File: config.mk
export PLATFORM = asap7
export DESIGN_NAME = spawn_scheduler
export DESIGN_NICKNAME = d
export VERILOG_FILES = /design/src/rtl/game_pkg.sv /design/src/rtl/rr_arb2.sv /design/src/rtl/spawn_scheduler.sv
export SDC_FILE = /design/constraint.sdc
export NUM_CORES = 1
export LEC_CHECK = 0
export CORE_UTILIZATION = 60
export CORNER = WC
export CTS_BUF_LIST = BUFx16f_ASAP7_75t_R
export DETAILED_ROUTE_END_ITERATION = 10
export DONT_BUFFER_PORTS = 1
export PLACE_DENSITY = 0.77
export SLEW_MARGIN = 20
export SYNTH_ARGS = -nofsm -noshare
export SYNTH_HDL_FRONTEND = slang
export SYNTH_SLANG_ARGS = --single-unit
File: constraint.sdc
# times in ps, capacitances in fF
create_clock -name clk -period 530 [get_ports clk]
set_input_delay 79.5 -clock clk [delete_from_list [all_inputs] [get_ports clk]]
set_output_delay 79.5 -clock clk [all_outputs]
set_load 5 [all_outputs]
File: src/rtl/game_pkg.sv
// Shared game-wide types and widths for the spawn scheduler and its arbiter.
package game_pkg;

  localparam int COORD_W = 10;
  localparam int LEVEL_W = 3;
  localparam logic [LEVEL_W-1:0] LEVEL_MAX = 3'd7;

  typedef enum logic [1:0] {
    ST_IDLE  = 2'd0,
    ST_READY = 2'd1,
    ST_GAP   = 2'd2
  } sched_state_t;

  // Requester slots on the two-way arbiter
  localparam int REQ_OBS = 0;
  localparam int REQ_GRN = 1;

endpackage

File: src/rtl/rr_arb2.sv
// Two-requester round-robin arbiter: one-hot combinational grant, the pointer
// moves away from whoever won when the grant is taken (advance).
module rr_arb2 (
  input  logic       clk,
  input  logic       rst_n,
  input  logic [1:0] req,
  input  logic       advance,
  output logic [1:0] gnt
);

  // 0: slot 0 wins a tie, 1: slot 1 wins a tie
  logic r_prio;

  always_comb begin
    gnt = req;
    if (req == 2'b11) begin
      gnt = r_prio ? 2'b10 : 2'b01;
    end
  end

  always_ff @(posedge clk or negedge rst_n) begin
    if (!rst_n) begin
      r_prio <= 1'b0;
    end else if (advance && (gnt != 2'b00)) begin
      r_prio <= gnt[0];
    end
  end

endmodule

File: src/rtl/spawn_scheduler.sv
// Spawn scheduler: hands out one respawn per game tick with a forced idle gap.
// Difficulty stepping is built only when SPAWN_SCHED_DIFFICULTY_EN is defined.
//
// state    | meaning
// ST_IDLE  | game not running; no grants, gap cleared
// ST_READY | waiting for a tick with an eligible request
// ST_GAP   | counting down game ticks after a grant
module spawn_scheduler
  import game_pkg::*;
#(
  parameter logic [9:0] GAP_TICKS        = 10'd20,
  parameter logic [7:0] LEVEL_SPAWNS     = 8'd8,
  parameter logic [9:0] Y_INITIAL_OFFSET = 10'd50
) (
  input  logic               clk,
  input  logic               rst,
  input  logic               game_en,
  input  logic               run,
  input  logic               obs_req,
  input  logic               grn_req,
  input  logic               holding_max,
  input  logic [9:0]         rand_in,
  output logic               obs_grant,
  output logic               grn_grant,
  output logic [COORD_W-1:0] spawn_y,
  output logic [LEVEL_W-1:0] speed_level
);

  sched_state_t       r_state;
  logic [9:0]         r_gap_cnt;
  logic               r_obs_grant;
  logic               r_grn_grant;
  logic [COORD_W-1:0] r_spawn_y;

  logic [1:0] w_req;
  logic [1:0] w_gnt;
  logic       w_fire;
  logic       w_unused_rand;

  assign w_req[REQ_OBS] = obs_req;
  assign w_req[REQ_GRN] = grn_req & ~holding_max;
  assign w_fire         = (r_state == ST_READY) && run && game_en && (w_gnt != 2'b00);
  assign w_unused_rand  = &{1'b0, rand_in[9:8]};

  rr_arb2 u_arb (
    .clk     (clk),
    .rst_n   (rst),
    .req     (w_req),
    .advance (w_fire),
    .gnt     (w_gnt)
  );

  always_ff @(posedge clk or negedge rst) begin
    if (!rst) begin
      r_state     <= ST_IDLE;
      r_gap_cnt   <= '0;
      r_obs_grant <= 1'b0;
      r_grn_grant <= 1'b0;
      r_spawn_y   <= Y_INITIAL_OFFSET;
    end else begin
      r_obs_grant <= 1'b0;
      r_grn_grant <= 1'b0;
      if (!run) begin
        r_state   <= ST_IDLE;
        r_gap_cnt <= '0;
      end else begin
        case (r_state)
          ST_IDLE: r_state <= ST_READY;
          ST_READY: begin
            if (w_fire) begin
              r_obs_grant <= w_gnt[REQ_OBS];
              r_grn_grant <= w_gnt[REQ_GRN];
              r_spawn_y   <= Y_INITIAL_OFFSET + {2'b00, rand_in[7:0]};
              r_gap_cnt   <= GAP_TICKS;
              // A zero-length gap stays in READY so back-to-back ticks can grant
              r_state     <= (GAP_TICKS == 10'd0) ? ST_READY : ST_GAP;
            end
          end
          ST_GAP: begin
            if (r_gap_cnt == 10'd0) begin
              r_state <= ST_READY;
            end else if (game_en) begin
              r_gap_cnt <= r_gap_cnt - 10'd1;
              if (r_gap_cnt == 10'd1) begin
                r_state <= ST_READY;
              end
            end
          end
          default: r_state <= ST_IDLE;
        endcase
      end
    end
  end

  assign obs_grant = r_obs_grant;
  assign grn_grant = r_grn_grant;
  assign spawn_y   = r_spawn_y;

`ifdef SPAWN_SCHED_DIFFICULTY_EN
  logic [7:0]         r_spawn_cnt;
  logic [LEVEL_W-1:0] r_speed_level;

  always_ff @(posedge clk or negedge rst) begin
    if (!rst) begin
      r_spawn_cnt   <= '0;
      r_speed_level <= '0;
    end else if (w_fire) begin
      if (r_spawn_cnt == LEVEL_SPAWNS - 8'd1) begin
        r_spawn_cnt <= '0;
        if (r_speed_level != LEVEL_MAX) begin
          r_speed_level <= r_speed_level + 3'd1;
        end
      end else begin
        r_spawn_cnt <= r_spawn_cnt + 8'd1;
      end
    end
  end

  assign speed_level = r_speed_level;
`else
  assign speed_level = '0;
`endif

endmodule

# --- Word-level counts from Yosys, hierarchy flattened ---
# Index checks and enable logic that the tools add are counted.
totals:
  in_bits: 17
  wordCells: 49
  reg_bits: 25
classes:
  bitwise: 2
  addsub: 2
  mux: 19
  eq_ne: 10
  reduce_logical: 10
ops:
  columns: ["operator", "count"]
  rows:
  - ["two-way mux 10 bit", 4]
  - ["one-hot mux 10 bit (2 select lines)", 1]
  - ["two-way mux 2 bit", 7]
  - ["== test 10 x 1 -> 1 bit (second input constant)", 1]
  - ["zero test 10 bit", 1]
  - ["subtractor 10 x 1 -> 10 bit (second input constant)", 1]
  - ["adder 6 x 8 -> 9 bit (first input constant)", 1]
  - ["inequality test 4 bit (second input constant)", 2]
  - ["two-way mux 1 bit", 6]
  - ["inequality test 3 bit (second input constant)", 2]
  - ["one-hot mux 2 bit (3 select lines)", 1]
  - ["AND reduction 3 bit", 2]
  - ["== test 2 bit (second input constant)", 2]
  - ["logical AND 1 bit", 4]
  - ["AND reduction 4 bit", 1]
  - ["inequality test 3 x 1 -> 1 bit (second input constant)", 1]
  - ["inequality test 3 x 2 -> 1 bit (second input constant)", 1]
  - ["== test 2 x 1 -> 1 bit (second input constant)", 1]
  - ["zero test 2 bit", 1]
  - ["nonzero test 2 bit", 1]
  - ["bitwise AND 1 bit", 1]
  - ["inverter 1 bit", 1]

# --- Longest topological paths before layout ---
# Gate-level depths: netlist (run 1).
depth:
  word_depth: 9
  ltp_mapped: 6

# --- By module ---
# Synthesis (run 1) repeated with hierarchy kept, for this count alone.
hier_totals:
  cells_unflattened: 166
  area_unflattened_um2: 21.622
by_module_without_submodules:
  columns: ["mod", "cells_each", "n_inst", "area_per_inst_um2", "seq_area_each_um2"]
  rows:
  - ["spawn_scheduler", 158, 1, 20.645, 8.719]
  - ["rr_arb2", 8, 1, 0.977, 0.379]

# --- Least setup slack after synthesis (run 1) ---
# OpenSTA, ideal clock, no wires.
synth_timing:
  path_type: "flip-flop to flip-flop"
  from: "reg r_gap_cnt[2]"
  to: "reg r_gap_cnt[7]"
  slack_ps: 132.8
  stages_incl_launch_ff: 6
  n_path_buf: 0
  arrival_time_ps: 362.6
  cell_sequence: "DFFASRHQNx1 AND4x2 AND4x2 XNOR2x1 AND5x1 AO21x2"
synth_via:
  elab_chain_cells: 5
  word_cells_on_any_way: 8
synth_rtl:
  columns: ["item", "line", "text"]
  rows:
  - ["start: declaration", "spawn_scheduler.sv:30", "logic [9:0] r_gap_cnt;"]
  - ["start signal: assignment", "spawn_scheduler.sv:83", "r_gap_cnt <= r_gap_cnt - 10'd1;"]
  - ["subtractor 10 x 1 -> 10 bit", "spawn_scheduler.sv:83", null]
  - ["two-way mux 10 bit", "spawn_scheduler.sv:82", "end else if (game_en) begin"]
  - ["two-way mux 10 bit", "spawn_scheduler.sv:80", "if (r_gap_cnt == 10'd0) begin"]
  - ["one-hot mux 10 bit (2 select lines)", "spawn_scheduler.sv:67", "case (r_state)"]
  - ["two-way mux 10 bit", "spawn_scheduler.sv:63", "if (!run) begin"]
# Several ways; a longest one is shown, not always the timed one. The select of a mux whose other input is x is not followed.
# A chain may end at the register's enable or synchronous reset.

# --- Worst setup path in the final report (run 1) ---
layout_timing:
  from: "reg r_gap_cnt[0]"
  to: "reg r_gap_cnt[7]"
# The elaborated chain is that of the path after synthesis.

==> metrics, run 1 <==
status=finished clean; ranking of synthesized cells by area=DFFASRHQNx1, AO21x1, INVx1, AND3x1, OA21x2; #FFs+latches synth=24; Power, Total=121 uW; CP Data Required Time=550 ps; syn avg cell area=0.136 um^2; main combinational cell family by area after synthesis=compound AO/OA/AOI/OAI gates; synthesized-area fraction occupied by adder cells=0; critical path peak fanout=8; MaxCap Viol Count=0; Final GP Congestion=0.531; Seq/Total Area, Yosys=0.438; max-slew violations=0; CP max-delay cell=DFFASRHQNx1; post-synth top area share=0.438; Ant. Diodes=0; CTS Hold Bufs=1; Worst Tran Pin Value=170 ps; synth warn=1; Setup crit start kind=flip-flop; worst vdd ir=6160 uV; post-layout util=0.709; crit-path cells=AND4x2, AND4x2, XNOR2x1, AND5x1, AO21x2; Layout area overhead=13.0%; simple-gate share of the synthesized area=0.208; first-pass GRT wire length=595 um; M4 Wirelength=41 um; chip height=7.88 um; gr usage total=0.0766; post-CTS setup buffers=0; setup_tns=0 ps; family with the most delay on the worst path=simple AND/OR/NAND/NOR gates; share of layout cells above drive strength 1=0.206; clk buf depth=2; final WL=356 um; DRC=0; Netlist cell types=32; Setup crit end kind=flip-flop; hold path depth=1; CTS tree=done; Syn Inst Count=153; R2R cell count=5; Final Skew=3.08 ps; clock latency on the worst-skew pair=52 ps; total CTS buffers=3; DR vias=1424; final hold violation count=0; Slew headroom=0.467; clock slew seen by the registers of the worst setup and hold paths=16 ps; CTS root buf=BUFx16f; Leak=0.213 uW; buffer and inverter count on the worst path=0; grt ovf=0; Site Rows=21; Final ANT Viol Nets=0; compound-gate portion of the synthesized area=0.222; Final setup viols=0; drt first-iter violations=48; Layout fillers=167; critical path arrival=453 ps; M2 wire length=109 um; mean routed wirelength per cell=1.64 um; pwr dens=5140 mW/mm^2; Crit Path Class=flip-flop to flip-flop; M3 wire length=187 um; Critical Path Most Common Cell=AND4x2; Die W=7.88 um; number of global-route vias before repair=1348; post-DP HPWL=269 um; CTS Sinks=24; leading area contributor after synthesis=DFFASRHQNx1; drt first pass iters=2; H-Tree Depth=1; Reg area=9.10 um^2; DP Cell Count=213; WHS=25.5 ps; Avg Vias per Cell=6.56; period utilization=0.817; XOR/XNOR Fraction of Synth Area=0.0393; non-filler instance count after layout=217; Core Area=33.1 um^2; largest net degree at the start of global routing=25; Port Buffers=0; Starting Density=0.628; area of the multi-input gates=9.74 um^2; RSZ-0062 raised after global routing=false; Post-Syn Area=20.8 um^2; Die Area=62.1 um^2; PostCTS Resize Cnt=0; fin nets=194; Crit path depth=5; IO Pins=32; CP peak stage delay=124 ps; crit path time final=433 ps; Worst Hold Class=input port to flip-flop; fmax=2.31 GHz
[power by group]
part           internal (uW)  leakage, uW  switching [uW]
logic                   11.7        0.139            20.9
registers               39.0       0.0521            3.63
clock network           30.6       0.0212            14.5
total                   81.3        0.213            39.0
[synth_stat cells]
cell / n
OAI21x1: 4
BUFx5: 1
NAND2x1: 7
AOI21x1: 3
AND4x1: 5
BUFx6f: 1
DFFASRHQNx1: 24
OAI22x1: 1
XOR2x2: 3
XNOR2x1: 1
OR3x1: 5
AND2x2: 8
AND4x2: 4
OR2x2: 1
BUFx2: 6
AND5x1: 1
OA211x2: 5
TIEHIx1: 1
AO32x1: 1
XNOR2x2: 1
NOR3x1: 1
INVx1: 26
TIELOx1: 1
OA21x2: 7
AO33x2: 1
AND3x1: 11
NOR2x1: 3
AO21x1: 14
AO21x2: 1
OA22x2: 1
AO221x1: 3
AOI211x1: 1
[cells in the final DEF, fill, tap and decap left out, types with 3 or more instances in the layout]
cell type | netlist | layout
TIELOx1 | 1 | 4
AND4x2 | 4 | 4
DFFASRHQNx1 | 24 | 24
XOR2x2 | 3 | 3
OA21x2 | 7 | 7
AND4x1 | 5 | 5
NOR2x1 | 3 | 3
AO21x1 | 14 | 14
OA211x2 | 5 | 5
AO221x1 | 3 | 3
OAI21x1 | 4 | 4
TIEHIx1 | 1 | 24
AOI21x1 | 3 | 3
BUFx16f | 0 | 3
NAND2x1 | 7 | 7
AND2x2 | 8 | 8
INVx1 | 26 | 26
AND3x1 | 11 | 11
OR3x1 | 5 | 5
[final timing paths]
| kind | slack, ps | from | to |
|---|---|---|---|
| setup reg to reg | 97 | r_gap_cnt[0]$_DFFE_PN0P_ | r_gap_cnt[7]$_DFFE_PN0P_ |
| min in group asynchronous | 59 | rst | r_gap_cnt[6]$_DFFE_PN0P_ |
| max in group asynchronous | 387 | rst | spawn_y[4]$_DFFE_PN1P_ |
| hold reg to reg | 83 | spawn_y[6]$_DFFE_PN0P_ | spawn_y[6]$_DFFE_PN0P_ |
| setup / recovery | 97 | r_gap_cnt[0]$_DFFE_PN0P_ | r_gap_cnt[7]$_DFFE_PN0P_ |
| hold / removal | 25 | run | r_state[0]$_DFFE_PN0P_ |
[logic make-up after synthesis]
group / after synthesis
simple gates: 46
compound gates: 42
buf+inv: 34
flops: 24
xor+xnor: 5
other cells: 2
[layout make-up]
cell class	instances	share of cell area
Tie cell	28	0.0522
Inverter	26	0.0485
Multi-Input combinational cell	93	0.415
Sequential cell	24	0.388
Timing Repair Buffer	1	0.00311
Clock buffer	3	0.0410
Tap cell	42	0.0522
[state kept, by name, summed over array words and instances (netlist names)]
signal	cells
r_gap_cnt	10
u_arb.r_prio	1
r_state	2
obs_grant	1
spawn_y	9
grn_grant	1
[layer usage]
metal  vias up  part of all wire  global-route usage
M2         764              0.31               0.154
M4          21              0.12              0.0354
M3         103              0.53               0.161
M7           -                 0                   0
M1         536                 -                   -
M5           0             0.051              0.0259
M6           0                 0                   0
[per-stage QoR]
stage | worst slack, ps | area (um^2)
floorplan | 133 | 21.9
global placement | 107 | 22.4
detailed placement | 102 | 22.4
CTS | 102 | 23.5
finish | 96.8 | 23.5
global route | 88.9 | 23.5
No activity file was read; power rests on OpenSTA's default activity.
==> run 2, diff against run 1 <==
CORE_UTILIZATION = 56   (was 60)
PLACE_DENSITY = 0.76   (was 0.77)
clock period = 390 ps   (was 530 ps; I/O delays follow)
==> metrics, run 2 (synthesis gave the netlist of run 1 again) <==
final hold violation count=0; CP peak stage delay=86 ps; mean routed wirelength per cell=1.66 um; drt first-iter violations=57; total CTS buffers=3; clock slew seen by the registers of the worst setup and hold paths=16 ps; crit path time final=376 ps; buffer and inverter count on the worst path=1; critical path peak fanout=7; worst vdd ir=2800 uV; Final Skew=2.79 ps; H-Tree Depth=1; Core Area=35.9 um^2; Die Area=65.4 um^2; fin nets=213; Crit Path Class=flip-flop to flip-flop; MaxCap Viol Count=0; Port Buffers=0; chip height=8.09 um; family with the most delay on the worst path=simple AND/OR/NAND/NOR gates; most common cell after layout, fill and taps aside=INVx1; Setup crit start kind=flip-flop; post-DP HPWL=307 um; final WL=395 um; DR vias=1529; post-layout util=0.694; pwr dens=6710 mW/mm^2; Power, Total=167 uW; FF-to-FF setup slack=14 ps; Leak=0.239 uW; Finished Cell Area=24.9 um^2; Final ANT Viol Nets=0; RSZ-0062 raised after global routing=false; drt first pass iters=3; grt ovf=0; DRC=0; crit-path cells=AND4x2, AND4x2, OAI21x1, BUFx3, AO33x2, AO21x1; CP Data Required Time=432 ps; post-CTS setup buffers=0; Reg area=9.10 um^2; critical path arrival=418 ps; IO Pins=32; Final GP Congestion=0.521; Avg Vias per Cell=6.42; most frequent cells in the layout=INVx1, DFFASRHQNx1, TIEHIx1; Die W=8.09 um; Largest register FFs=10; largest net degree at the start of global routing=25; status=finished clean; non-filler instance count after layout=238; clk buf depth=2; Final setup viols=0; CP max-delay cell=DFFASRHQNx1; Starting Density=0.578; CTS root buf=BUFx16f; CTS tree=done; Ant. Diodes=0; Setup crit end kind=flip-flop; area of the multi-input gates=9.75 um^2; DP Cell Count=234; fmax=2.66 GHz; Worst Hold Class=input port to flip-flop; Slew headroom=0.463; share of layout cells above drive strength 1=0.289; max-slew violations=0; first-pass GRT wire length=653 um; R2R Path Start=r_gap_cnt[7]$_DFFE_PN0P_; Layout area overhead=20.1%; critical hold path startpoint=run; number of global-route vias before repair=1524; CTS Sinks=24; Site Rows=22; gr usage total=0.0781; CP Launch Point=r_gap_cnt[7]$_DFFE_PN0P_; Placed Instance Area=23.9 um^2; largest register by flop count=r_gap_cnt; Layout fillers=190; clock latency on the worst-skew pair=52 ps; Critical Path Most Common Cell=AND4x2; period utilization=0.964; Worst Tran Pin Value=172 ps
run 2: cell types whose count changed in the layout (fill, tap and decap cells not counted), sizes merged:
cell	change
BUF	+19
run 2: worst register-to-register path: stages (launching register included):
cell and delay [ps]:
DFFASRHQNx1 86, AND4x2 64, AND4x2 56, OAI21x1 25, BUFx3 42, AO33x2 61, AO21x1 34
run 2: power by group:
group          switching [uW]  internal [uW]  leakage (uW)  total, uW
Clock                    19.7           41.6        0.0212       61.4
Sequential               3.86           52.9        0.0521       56.9
Combinational            30.7           18.1         0.166       49.0
run 2: timing repair:
item	in CTS	in global routing
setup endpoints to repair	0	1
resized for setup	0	1
hold endpoints to repair	24	0
hold buffers	1	0
run 2: cell type report:
cell class	instances	share of cell area
Tie cell	28	0.0491
Tap cell	44	0.0515
Inverter	26	0.0456
Clock buffer	3	0.0386
Multi-Input combinational cell	93	0.391
Timing Repair Buffer	20	0.0591
Sequential cell	24	0.365
run 2: layer usage:
metal  global-route usage  vias up  wire length (um)
M6                      0        0                 0
M4                 0.0424       22                43
M7                      0        -                 0
M3                  0.168      103               211
M1                      -      574                 -
M5                 0.0275        0                18
M2                  0.143      830               122
run 2: per-stage QoR:
step / setup WS, ps / setup TNS (ps) / hold slack [ps]
2_1_floorplan: -3.69 / -3.69 / 15.7
3_3_place_gp: 14.0 / 0 / 18.7
3_5_place_dp: 12.4 / 0 / 19.1
4_1_cts: 10.1 / 0 / 4.19
5_1_grt: 2.44 / 0 / 3.56
6_report: 13.9 / 0 / 3.71
run 2: final timing paths:
check                                            to  depth (start not counted)
min reg2reg                  spawn_y[5]$_DFFE_PN1P_                          1
min                          r_state[0]$_DFFE_PN0P_                          1
max                        r_gap_cnt[8]$_DFFE_PN0P_                          6
min in group asynchronous  u_arb.r_prio$_DFFE_PN0P_                          1
max reg2reg                r_gap_cnt[8]$_DFFE_PN0P_                          6
max in group asynchronous    spawn_y[4]$_DFFE_PN1P_                          1
==> run 3, diff against run 2 <==
CORE_MARGIN = 1.2   (was not set)
==> metrics, run 3 (synthesis gave the netlist of run 1 again) <==
IO Pins=32; Worst R2R End=r_gap_cnt[8]$_DFFE_PN0P_; first-pass GRT wire length=633 um; WHS Endpoint=r_state[0]$_DFFE_PN0P_; Site Rows=21; crit path time final=379 ps; final hold violation count=0; R2R cell count=6; largest net degree at the start of global routing=25; Final setup viols=0; Port Buffers=0; Avg Vias per Cell=6.46; WHS=4.69 ps; post-DP HPWL=299 um; Largest register FFs=10; grt ovf=0; Die W=8.49 um; CTS Sinks=24; hold path depth=1; Setup crit start kind=flip-flop; final WL=396 um; critical path peak fanout=6; clock slew seen by the registers of the worst setup and hold paths=16 ps; most frequent cells in the layout=INVx1, DFFASRHQNx1, TIEHIx1; Reg area=9.10 um^2; MaxCap Viol Count=0; worst vdd ir=2790 uV; Die Area=72.0 um^2; fmax=2.64 GHz; post-layout util=0.736; Layout fillers=187; max-slew violations=0; Leak=0.241 uW; clock latency on the worst-skew pair=51 ps; Layout area overhead=20.5%; Final Skew=2.31 ps; Core Area=34.0 um^2; Slew headroom=0.489; DR vias=1537; Worst Hold Class=input port to flip-flop; share of layout cells above drive strength 1=0.296; critical path arrival=422 ps; gr usage total=0.0708; chip height=8.49 um; mean routed wirelength per cell=1.66 um; Final WS setup=10.9 ps; Final ANT Viol Nets=0; CTS root buf=BUFx16f; GR M3 Demand/Resource=0.140; GR peak layer=M3; Starting Density=0.611; status=finished clean; critical hold path startpoint=run; DRC=0; number of global-route vias before repair=1439; clk buf depth=2; total CTS buffers=3; pwr dens=6790 mW/mm^2; Setup crit end kind=flip-flop; drt first-iter violations=40; period utilization=0.972; most common cell after layout, fill and taps aside=INVx1; Place WS=9.07 ps; RSZ-0062 raised after global routing=false; fin nets=214; CP Data Required Time=433 ps; CTS tree=done; Final GP Congestion=0.511; FF-to-FF setup slack=11 ps; Crit Path Class=flip-flop to flip-flop; setup_tns=0 ps; area of the multi-input gates=9.75 um^2; H-Tree Depth=1; Ant. Diodes=0; Worst Tran Pin Value=164 ps; largest register by flop count=r_gap_cnt; drt first pass iters=3; R2R Path Start=r_gap_cnt[8]$_DFFE_PN0P_; global routing M4 resource utilization=0.0379; grt M2 use=0.139
==> run 3: changes by cell type in the layout (fill, tap and decap cells not counted) <==
cell,before,now
INVx2,0,1
BUFx3,1,2
==> run 3: critical path, cell delays in order (launching register included) <==
cell and delay, ps:
DFFASRHQNx1 98, AND4x1 54, AND4x2 55, OAI21x1 28, BUFx3 42, AO33x2 60
AO21x1 34
==> run 3: timing repair <==
| action | in CTS | in global routing |
|---|---|---|
| setup endpoints to repair | 0 | 2 |
| resized for setup | 0 | 1 |
| hold endpoints to repair | 24 | 0 |
| hold buffers | 1 | 0 |
| setup buffers | 0 | 4 |
==> run 3: how the worst max path moves through the flow <==
| stage | from | end | slack (ps) | cells after the start |
|---|---|---|---|---|
| after detailed placement | r_gap_cnt[7]$_DFFE_PN0P_ | r_gap_cnt[8]$_DFFE_PN0P_ | 9 | 6 |
| after global routing | r_state[1]$_DFFE_PN0P_ | r_gap_cnt[3]$_DFFE_PN0P_ | 3 | 5 |
| after global placement | r_gap_cnt[6]$_DFFE_PN0P_ | r_gap_cnt[8]$_DFFE_PN0P_ | 13 | 6 |
| after floorplan | r_gap_cnt[2]$_DFFE_PN0P_ | r_gap_cnt[7]$_DFFE_PN0P_ | -4 | 5 |
| after CTS | r_gap_cnt[7]$_DFFE_PN0P_ | r_gap_cnt[8]$_DFFE_PN0P_ | 5 | 6 |
| final | r_gap_cnt[8]$_DFFE_PN0P_ | r_gap_cnt[8]$_DFFE_PN0P_ | 11 | 6 |
==> run 3: power by group <==
| part | internal, uW | switching, uW |
|---|---|---|
| clock | 42.2 | 20.5 |
| sequential | 52.9 | 3.99 |
| combinational | 18.8 | 31.1 |
| total | 114 | 55.6 |
==> run 3: routing by layer <==
| layer | part of all wire | wire length, um |
|---|---|---|
| M7 | 0 | 0 |
| M6 | 0 | 0 |
| M5 | 0.053 | 21 |
| M4 | 0.14 | 54 |
| M3 | 0.49 | 194 |
| M2 | 0.32 | 126 |
==> run 3: layout make-up <==
class,instances,area share
clock buffers,3,0.0385
multi-input cells,93,0.390
well taps,42,0.0490
tie cells,28,0.0490
inverters,26,0.0455
flip-flops and latches,24,0.364
repair buffers,21,0.0624
clock inverters,1,0.00233
==> run 3: metrics by stage <==
step / power (uW) / cells / area [um^2]
6_report: 170 / 238 / 25.0
3_5_place_dp: 105 / 229 / 23.6
2_1_floorplan: 99.4 / 179 / 21.9
5_1_grt: 175 / 238 / 25.0
3_3_place_gp: 104 / 229 / 23.6
4_1_cts: 169 / 234 / 24.7
